<file path="src/rtl/act_interp_pipe.sv">
// Pipelined piecewise-linear activation: splits x into table index and remainder,
// fetches two adjacent points from a run-time loadable table and interpolates.
module act_interp_pipe #(
    parameter int DATA_W = 8,
    parameter int IDX_W  = 4
) (
    input  logic              clk,
    input  logic              rst,
    input  logic              tbl_we,
    input  logic [IDX_W-1:0]  tbl_addr,
    input  logic [DATA_W-1:0] tbl_data,
    input  logic              in_valid,
    output logic              in_ready,
    input  logic [DATA_W-1:0] in_data,
    output logic              out_valid,
    input  logic              out_ready,
    output logic [DATA_W-1:0] out_data
);
    localparam int REM_W  = DATA_W - IDX_W;
    localparam int DEPTH  = 2 ** IDX_W;
    localparam int PROD_W = DATA_W + REM_W + 2;
    localparam logic [IDX_W-1:0] IDX_MSB = IDX_W'(1) << (IDX_W - 1);

    logic adv;

    logic [DATA_W-1:0] tbl [DEPTH];

    // S0: accepted sample
    logic              v0;
    logic [DATA_W-1:0] x0;

    // Lookup, combinational from S0
    logic [IDX_W-1:0]         idx;
    logic [REM_W-1:0]         rem;
    logic signed [DATA_W-1:0] base;
    logic signed [DATA_W-1:0] nxt;
    logic signed [DATA_W:0]   delta;

    // S1: lookup results
    logic                     v1;
    logic signed [DATA_W:0]   delta1;
    logic [REM_W-1:0]         rem1;
    logic signed [DATA_W-1:0] base1;

    // S2: product
    logic                     v2;
    logic signed [PROD_W-1:0] prod2;
    logic signed [DATA_W-1:0] base2;

    logic signed [PROD_W-1:0] delta_ext;
    logic signed [PROD_W-1:0] rem_ext;
    logic signed [PROD_W-1:0] prod;
    logic signed [PROD_W-1:0] shifted;
    logic signed [PROD_W-1:0] base_ext;
    logic signed [PROD_W-1:0] sum;
    logic                     unused_sum_hi;

    assign adv      = !out_valid || out_ready;
    assign in_ready = adv;

    // Offset-binary index: flipping the MSB maps the most negative x to entry 0.
    always_comb begin
        idx   = x0[DATA_W-1 -: IDX_W] ^ IDX_MSB;
        rem   = x0[REM_W-1:0];
        base  = tbl[idx];
        nxt   = (&idx) ? base : tbl[idx + IDX_W'(1)];
        delta = {nxt[DATA_W-1], nxt} - {base[DATA_W-1], base};
    end

    // Both operands are widened to the product width before the multiply so the
    // signed product is exact; the final add is kept in its own signed context so
    // the shift stays arithmetic.
    always_comb begin
        delta_ext = {{(REM_W + 1){delta1[DATA_W]}}, delta1};
        rem_ext   = {{(DATA_W + 2){1'b0}}, rem1};
        prod      = delta_ext * rem_ext;
        shifted   = prod2 >>> REM_W;
        base_ext  = {{(REM_W + 2){base2[DATA_W-1]}}, base2};
        sum       = base_ext + shifted;
    end

    // The interpolated value always lies between two table entries, so the
    // upper bits of the sum carry only sign extension.
    assign unused_sum_hi = ^sum[PROD_W-1:DATA_W];

    // NOTE: the table is a register file with a synchronous clear, not a RAM
    // macro; a run-time reset must return every entry to zero.
    always_ff @(posedge clk) begin
        if (rst) begin
            for (int i = 0; i < DEPTH; i++) begin
                tbl[i] <= '0;
            end
        end else if (tbl_we) begin
            tbl[tbl_addr] <= tbl_data;
        end
    end

    // NOTE: all state updates use non-blocking assignments so every stage samples
    // the previous stage's value from before the edge.
    always_ff @(posedge clk) begin
        if (rst) begin
            v0        <= 1'b0;
            v1        <= 1'b0;
            v2        <= 1'b0;
            out_valid <= 1'b0;
            out_data  <= '0;
        end else if (adv) begin
            v0        <= in_valid;
            v1        <= v0;
            v2        <= v1;
            out_valid <= v2;
            if (v2) begin
                out_data <= sum[DATA_W-1:0];
            end
        end
    end

    // Datapath registers need no reset: they are only consumed under their valid bit.
    always_ff @(posedge clk) begin
        if (adv) begin
            if (in_valid) begin
                x0 <= in_data;
            end
            if (v0) begin
                delta1 <= delta;
                rem1   <= rem;
                base1  <= base;
            end
            if (v1) begin
                prod2 <= prod;
                base2 <= base1;
            end
        end
    end

endmodule

</file>
<file path="config.mk">
export PLATFORM = asap7
export DESIGN_NAME = act_interp_pipe
export DESIGN_NICKNAME = d
export VERILOG_FILES = /design/src/rtl/act_interp_pipe.sv
export SDC_FILE = /design/constraint.sdc
export NUM_CORES = 1
export LEC_CHECK = 0
export BUFFER_PORTS_ARGS = -buffer_cell BUFx2_ASAP7_75t_R
export CORE_ASPECT_RATIO = 1.2
export CORE_UTILIZATION = 30
export CORNER = TC
export CTS_CLUSTER_SIZE = 12
export DETAILED_ROUTE_END_ITERATION = 8
export SLEW_MARGIN = 5
export SYNTH_ARGS = -nofsm -noshare
export SYNTH_HDL_FRONTEND = slang
export SYNTH_SLANG_ARGS = --single-unit
export TNS_END_PERCENT = 50
</file>
<file path="constraint.sdc">
# times in ps, capacitances in fF
create_clock -name clk -period 820 [get_ports clk]
set_clock_uncertainty 20 [all_clocks]
set_input_delay 41 -clock clk [delete_from_list [all_inputs] [get_ports clk]]
set_output_delay 41 -clock clk [all_outputs]
set_load 3 [all_outputs]
</file>
* Word level (Yosys, flattened, before mapping)
Memory sizes are Yosys's and may differ from the RTL's. Index checks and enable logic that the tools add are counted.
Word-level totals: memories kept 1, register bits after elaboration 61, RAM bits 128
Memory list:
- tbl | depth 16, bits a word 8, read ports 2, clocked after Yosys merged registers in 0, wr ports 16, RTL line 26 | logic [DATA_W-1:0] tbl [DEPTH];
Cells by class: $mul 1, add/subtract/negate cells 3, reduce and logical (&&, ||, !) cells 8, bitwise logic cells 1, muxes and demuxes 9
Operator list (number):
- $mux 8 | 2
- $mul 9x5->12 | 1
- $sub 8x8->9 | 1
- $add 8x8->8 | 1
- $reduce_and 2->1 | 4
- $reduce_or 8->1 | 1
- $mux 1 | 6
- $add 4x1->4 const B | 1
- $mux 4 | 1
- $reduce_and 4->1 | 1
- $logic_not 1->1 | 1
- $logic_or 1x1->1 | 1
- $not 1->1 | 1

* Longest topological paths before layout
Gate-level depths: netlist of the first run.
word-level depth 5, depth in mapped cells 24, mapped depth without buffers 20

* Least setup slack after synthesis of the first run
No wires, ideal clock.
kind register to register, from register x0[5], to register delta1[7], stages on the path, launching flop included 24, path buffers 4, setup slack 142.7 ps, library setup time 18.0 ps, data arrival time 639.4 ps, data required time 782.0 ps, cells stage by stage DFFHQNx1 > BUFx6f > BUFx4f > BUFx2 > BUFx3 > AO21x1 > AO32x1 > OA211x2 > OA21x2 > AO21x1 > AO21x1 > FAx1 > INVx1 > FAx1 > INVx1 > OR3x1 > AOI21x1 > AOI21x1 > OA21x2 > OA211x2 > OAI22x1 > FAx1 > NAND2x1 > OA21x2
Between the ends: cells in the longest elaborated chain, start to end 4
RTL lines:
- start: declaration | RTL line 30 | logic [DATA_W-1:0] x0;
- start signal: assignment | RTL line 122 | x0 <= in_data;
- $add 4x1->4 | RTL line 66 | nxt = (&idx) ? base : tbl[idx + IDX_W'(1)];
- $mem_v2 16x8
- $mux 8 | RTL line 66
- $sub 8x8->9 * | RTL line 67 | delta = {nxt[DATA_W-1], nxt} - {base[DATA_W-1], base};
- end signal: assignment | RTL line 125 | delta1 <= delta;
- end: declaration | RTL line 41 | logic signed [DATA_W:0] delta1;
Every way passes the cells marked *; elsewhere a longest branch is shown, timed or not. A chain may end at the register's enable or synchronous reset.

* Worst setup path after layout of the first run
from register x0[5], to register delta1[7]
RTL lines:
- $mem_v2 16x8 *
- via base[1] | RTL line 35 | logic signed [DATA_W-1:0] base;
- $mux 8 | RTL line 66
- $sub 8x8->9 * | RTL line 67
Mark *: on every way through the listed nets, which the timed path passes. The rest lies on a longest branch.

==> results.yml, run 1 <==
status:
  status: "completed"
placement:
  place.port_buffers: 34
  dp_cells: 1429
  place.gp.congestion: 0.590
  place_ws_ps: 118
  dp_hpwl_um: 2690
  place_area_um2: 165
grt:
  grt_pass1_vias: 10400
  overflow: 0
  grt_max_degree: 70
  grt_pass1_wl_um: 5880
  groute.usage.overall: 0.0717
worst_hold_path:
  min_path_type: "in2reg"
  hold_end: "tbl[11][1]"
  hp-start: "rst"
  min_path_cells: 4
detailed_routing:
  via_count: 11700
  wirelength_um: 3840
  dr.pass1.iters: 4
  vias_per_cell: 7.81
  drc_errors: 0
  drtIter0Drc: 278
  avgRoutedWirePerCell_um: 2.57
  ant_nets: 0
synthesis:
  syn_avg_cell_area_um2: 0.125
  yosys_warnings: 1
  synth_area_um2: 165
  synthTopCellsByArea: "DFFHQNx1 (33%), OA21x2 (9.2%), OAI21x1 (6.2%)"
  synthCells: 1313
  seq_area_frac_synth: 0.328
  ys_seq_elements: 185
  yosys.area.top_type: "DFFHQNx1"
  synth_nets: 1364
  synth_flop_cell: "DFFHQNx1"
  synth_cell_types: 42
  async_reset_ff_frac: 0
  synth_top_area_frac: 0.328
layout:
  fillCellCount: 2465
  fin_nets: 1346
  utilization: 0.323
  multiInputGateArea_um2: 95.4
  seq_area_um2: 54.0
  final_area_um2: 175
  drive_above_1_share: 0.350
  synthToLayoutAreaGrowth_pct: 6.38
  diodes: 0
  fin_cells: 1495
setup_path:
  r2r_setup_slack_ps: 106
  cp.arrival_ps: 759
  startpoint_type: "flip-flop"
  crit_buf_inv: 3
  critPathSlowestCell: "DFFHQNx3"
  setup.worst_path.end_class: "flip-flop"
  path_delay_family: "compound AO/OA/AOI/OAI gates"
  rr_endpoint: "delta1[7]"
  critical_path_class: "reg2reg"
  reg2reg_from: "x0[5]"
  required_ps: 864
  path_cells: "BUFx6f -> NAND2x1 -> OA222x2 -> AND2x2 -> AO21x1 -> NAND2x1 -> OA21x2 -> FAx1 -> INVx1 -> FAx1 -> INVx1 -> OR3x1 -> AOI21x1 -> AOI21x1 -> OA21x2 -> OA211x2 -> OAI22x1 -> FAx1 -> NAND2x1 -> OA21x2"
  path_max_fanout: 46
  critical_path.max_stage_delay_ps: 100
  worstRegToRegCells: 20
sta:
  max-slew-margin-rel: 0.138
  finalSetupViolCount: 0
  worstMarginPinSlew_ps: 276
  finalCritPeriodShare: 0.871
  finalSetupTns_ps: 0
  timing.fmax_ghz: 1.40
  maxSlewViolCount: 0
  finalCriticalPeriod_ps: 714
  rsz0062_at_grt: "no"
  fin_ws_ps: 106
  hold_viol_final: 0
clock_network:
  ctsResizeCount: 0
  clk_pin_slew_ps: 16
  cts_setup_buffers: 0
  clkSinkCount: 185
  cts_root_buffer: "BUFx8"
  cts_hold_buf: 35
  cts_buffers: 17
  h-tree-depth: 4
  worstSkewPairLatency_ps: 83
  clockBufferDepth: 2
  tritoncts: "built"
floorplan:
  pin_count: 35
  dieArea_um2: 647
  core_area_um2: 541
  die_h_um: 27.7
  start_util: 0.304
  rows: 94
  fp.dieW_um: 23.4
power_and_ir_drop:
  p_per_area_mw_per_mm2: 6890
  peakVddDrop_v: 0.00395
  p_leak_nw: 152
flow_run:
  maxCapViolations: 0
[cells in the final DEF, fill, tap and decap left out, types with 6 or more instances in the layout]
cell type	synthesis	layout
MAJx2	11	11
INVx1	137	135
NOR2x1	50	50
NAND2x1	79	79
AND2x2	50	50
BUFx3	8	11
AO221x1	7	7
AO32x1	31	31
OR2x2	19	19
OR3x1	61	61
AOI21x1	18	18
AND3x1	26	26
BUFx16f	0	16
AO21x1	100	100
AND4x1	8	8
OA21x2	148	148
AOI211x1	8	8
OA211x2	55	55
FAx1	26	26
OAI21x1	87	87
BUFx2	105	70
OA222x2	8	8
XOR2x2	6	6
DFFHQNx1	185	183
AO211x2	6	6
OR4x1	13	13
XNOR2x2	19	19
[cell usage after synthesis (all sizes together), types with 6 or more instances]
cell type  instances
DFFHQN           185
OA21             148
INV              138
BUF              118
AO21             100
OAI21             87
NAND2             80
OR3               61
OA211             55
AND2              50
NOR2              50
AO32              31
AND3              26
FA                26
OR2               19
XNOR2             19
AOI21             18
OR4               13
MAJ               11
AND4               8
AOI211             8
OA222              8
AO221              7
AO211              6
XOR2               6
[cells by family after synthesis]
family | Yosys count | share of synthesized area
adder cells (fa/ha/maj) | 37 | 0.0410
AND/OR/NAND/NOR | 310 | 0.168
buffers and inverters | 256 | 0.0925
flip-flops | 185 | 0.328
AO/OA/AOI/OAI | 500 | 0.346
XOR/XNOR | 25 | 0.0244
[worst min-delay path, cell delays in order]
cell	delay [ps]
BUFx2	13
BUFx3	36
OAI21x1	14
OA21x2	16
[layer usage]
layer	vias to the layer above	GRT usage	wire, µm
M1	4463	-	-
M2	6630	0.169	1560
M3	559	0.151	1980
M4	28	0.0152	268
M5	0	0.00975	33
M6	0	0	0
M7	-	0	0
[metrics by stage]
| step | total power, mW | hold WS, ps |
|---|---|---|
| finish | 1.21 | 6.98 |
| global route | 1.25 | 4.63 |
| CTS | 1.22 | 0.454 |
| detailed placement | 0.933 | 38.8 |
| global placement | 0.929 | 38.5 |
| floorplan | 0.888 | 29.2 |
[worst max path at each step]
stage | start | end | cells past startpoint
final | x0[5] | delta1[7] | 20
after global routing | x0[5] | delta1[7] | 20
after CTS | x0[5] | delta1[7] | 20
after detailed placement | x0[5] | delta1[7] | 20
after global placement | x0[5] | delta1[7] | 20
after floorplan | x0[5] | delta1[7] | 23
[sequential cells by signal, indices dropped and copies added, names as in the netlist]
name / cells
out_data: 8
tbl: 128
v0: 1
v1: 1
base2: 8
out_valid: 1
rem1: 4
delta1: 9
v2: 1
base1: 8
prod2: 8
x0: 8
[final cells by class]
| class | instances | share of cell area |
|---|---|---|
| clock inverter | 9 | 0.0102 |
| sequential | 185 | 0.308 |
| clock buffer | 22 | 0.0350 |
| inverter | 138 | 0.0347 |
| tap | 188 | 0.0313 |
| timing repair buffer | 81 | 0.0355 |
| multi-input combinational | 872 | 0.545 |
[power breakdown]
group / switching, mW / internal, mW / total [mW] / leakage, nW
registers: 0.0352 / 0.311 / 0.346 / 41.2
clock network: 0.120 / 0.164 / 0.283 / 10.7
logic: 0.266 / 0.312 / 0.577 / 101
(Power assumes the default switching activity.)
==> run 2, diff against run 1 <==
- clock period: 820 -> 680 ps (I/O delays scaled with it)
==> results.yml, run 2 (synthesized netlist as in run 1, its figures left out) <==
grt:
  grt_pass1_vias: 10600
  grt_max_degree: 58
  grt_pass1_wl_um: 5860
  groute.usage.overall: 0.0714
  overflow: 0
setup_path:
  path_cells: "BUFx6f -> AND2x2 -> AO21x1 -> OA21x2 -> OA22x2 -> OA22x2 -> AND3x1 -> FAx1 -> INVx1 -> FAx1 -> INVx1 -> OR3x1 -> AOI21x1 -> AOI21x1 -> OA21x2 -> OA211x2 -> OAI22x1 -> FAx1 -> NAND2x1 -> OA21x2"
  required_ps: 724
  setup.worst_path.end_class: "flip-flop"
  startpoint_type: "flip-flop"
  crit_buf_inv: 3
  critPathSlowestCell: "DFFHQNx3"
  path_delay_family: "compound AO/OA/AOI/OAI gates"
  critical_path.max_stage_delay_ps: 85
  cp.arrival_ps: 697
  path_max_fanout: 54
  cp-startpoint: "x0[5]"
  reg2reg_from: "x0[5]"
  critical_path_class: "reg2reg"
worst_hold_path:
  hp-start: "tbl_data[2]"
  min_path_type: "in2reg"
sta:
  finalSetupViolCount: 0
  finalCriticalPeriod_ps: 653
  worstMarginPinSlew_ps: 202
  rsz0062_at_grt: "no"
  maxSlewViolCount: 0
  hold_viol_final: 0
  timing.fmax_ghz: 1.53
  max-slew-margin-rel: 0.368
  finalSetupTns_ps: 0
  finalCritPeriodShare: 0.961
floorplan:
  start_util: 0.304
  core_area_um2: 541
  dieArea_um2: 647
  die_h_um: 27.7
  rows: 94
  fp.dieW_um: 23.4
  pin_count: 35
status:
  status: "completed"
layout:
  layout_commonest_cell: "DFFHQNx1"
  diodes: 0
  final_cell_mix: "DFFHQNx1 (183), OA21x2 (148), INVx1 (135)"
  biggestRegsByFlops: "tbl (128), delta1 (9)"
  max_flop_register: "tbl"
  synthToLayoutAreaGrowth_pct: 8.76
  fin_nets: 1383
  largest_register_ffs: 128
  final_area_um2: 179
  drive_above_1_share: 0.370
power_and_ir_drop:
  power_switching_share: 0.351
  p_per_area_mw_per_mm2: 8180
  power_frac_comb: 0.487
  p_leak_nw: 157
  p_int_uw: 951
  peakVddDrop_v: 0.00939
  p_switching_uw: 514
  p_clk_frac: 0.233
  seq_power_share: 0.280
detailed_routing:
  ant_nets: 0
  wirelength_um: 3890
  drtIter0Drc: 296
  m3_length_um: 1970
  via_count: 12000
  top_layer_used: "M5"
  drc_errors: 0
  avgRoutedWirePerCell_um: 2.54
  m2_length_um: 1550
  wl_m4_um: 328
  dr.pass1.iters: 4
  vias_per_cell: 7.83
placement:
  dp_hpwl_um: 2720
  place.port_buffers: 34
  place.gp.congestion: 0.587
  place_area_um2: 166
clock_network:
  worstSkewPairLatency_ps: 84
  tritoncts: "built"
  clkSinkCount: 185
  clk_pin_slew_ps: 17
  h-tree-depth: 4
  clockBufferDepth: 2
  cts_root_buffer: "BUFx8"
  cts_buffers: 17
flow_run:
  maxCapViolations: 0
[run 2: cell count changes in the layout (fill, tap and decap cells not counted), moves of 2 or more]
cell	change
NAND2x1	-2
BUFx3	+9
INVx3	+2
BUFx6f	+5
BUFx10	+2
NAND2x2	+2
BUFx2	+19
[run 2: cell type report]
class	count	area [µm²]
multi-input cells	872	95.6
inverters	138	6.09
flip-flops and latches	185	54.0
clock inverters	12	2.29
well taps	188	5.48
repair buffers	118	9.75
fillers	2396	362
clock buffers	20	5.83
[run 2: worst register-to-register path, stage delays in order (launching register included)]
cell and delay (ps):
DFFHQNx3 85, BUFx6f 46, AND2x2 39, AO21x1 21, OA21x2 23, OA22x2 25, OA22x2 28, AND3x1 25
FAx1 24, INVx1 20, FAx1 30, INVx1 17, OR3x1 33, AOI21x1 17, AOI21x1 12, OA21x2 21
OA211x2 32, OAI22x1 21, FAx1 52, NAND2x1 20, OA21x2 26
[run 2: worst paths after layout]
path	endpoint	slack [ps]	depth (start not counted)
setup / recovery	delta1[7]	27	20
hold / removal	tbl[10][2]	2	3
setup reg to reg	delta1[7]	27	20
hold reg to reg	base2[7]	37	1
[run 2: per-layer routing]
metal	vias up	GRT usage
M1	4541	-
M2	6750	0.168
M3	655	0.147
M4	51	0.0190
M5	0	0.0106
M6	0	0
M7	-	0
[run 2: per-stage QoR]
step	power, mW	utilization	cells	hold slack [ps]	setup slack (ps)
floorplan	1.07	-	1313	22.2	2.66
global placement	1.12	0.307	1442	37.0	29.8
detailed placement	1.13	0.307	1442	37.5	21.7
CTS	1.47	0.329	1529	0.0308	19.6
global route	1.51	0.331	1533	2.04	1.90
finish	1.46	0.331	1533	1.60	26.7
[run 2: timing repair]
action	CTS	global route
endpoints found under the hold margin	136	1
setup buffers	0	2
setup endpoints to repair	0	1
gates resized for setup	0	7
hold buffers	55	1
[run 2: power groups by stage]
stage	registers [mW]	logic [mW]	clock network (mW)
floorplan	0.403	0.668	0
global placement	0.420	0.704	0
detailed placement	0.421	0.708	0
CTS	0.411	0.715	0.343
global route	0.413	0.747	0.353
finish	0.411	0.713	0.342
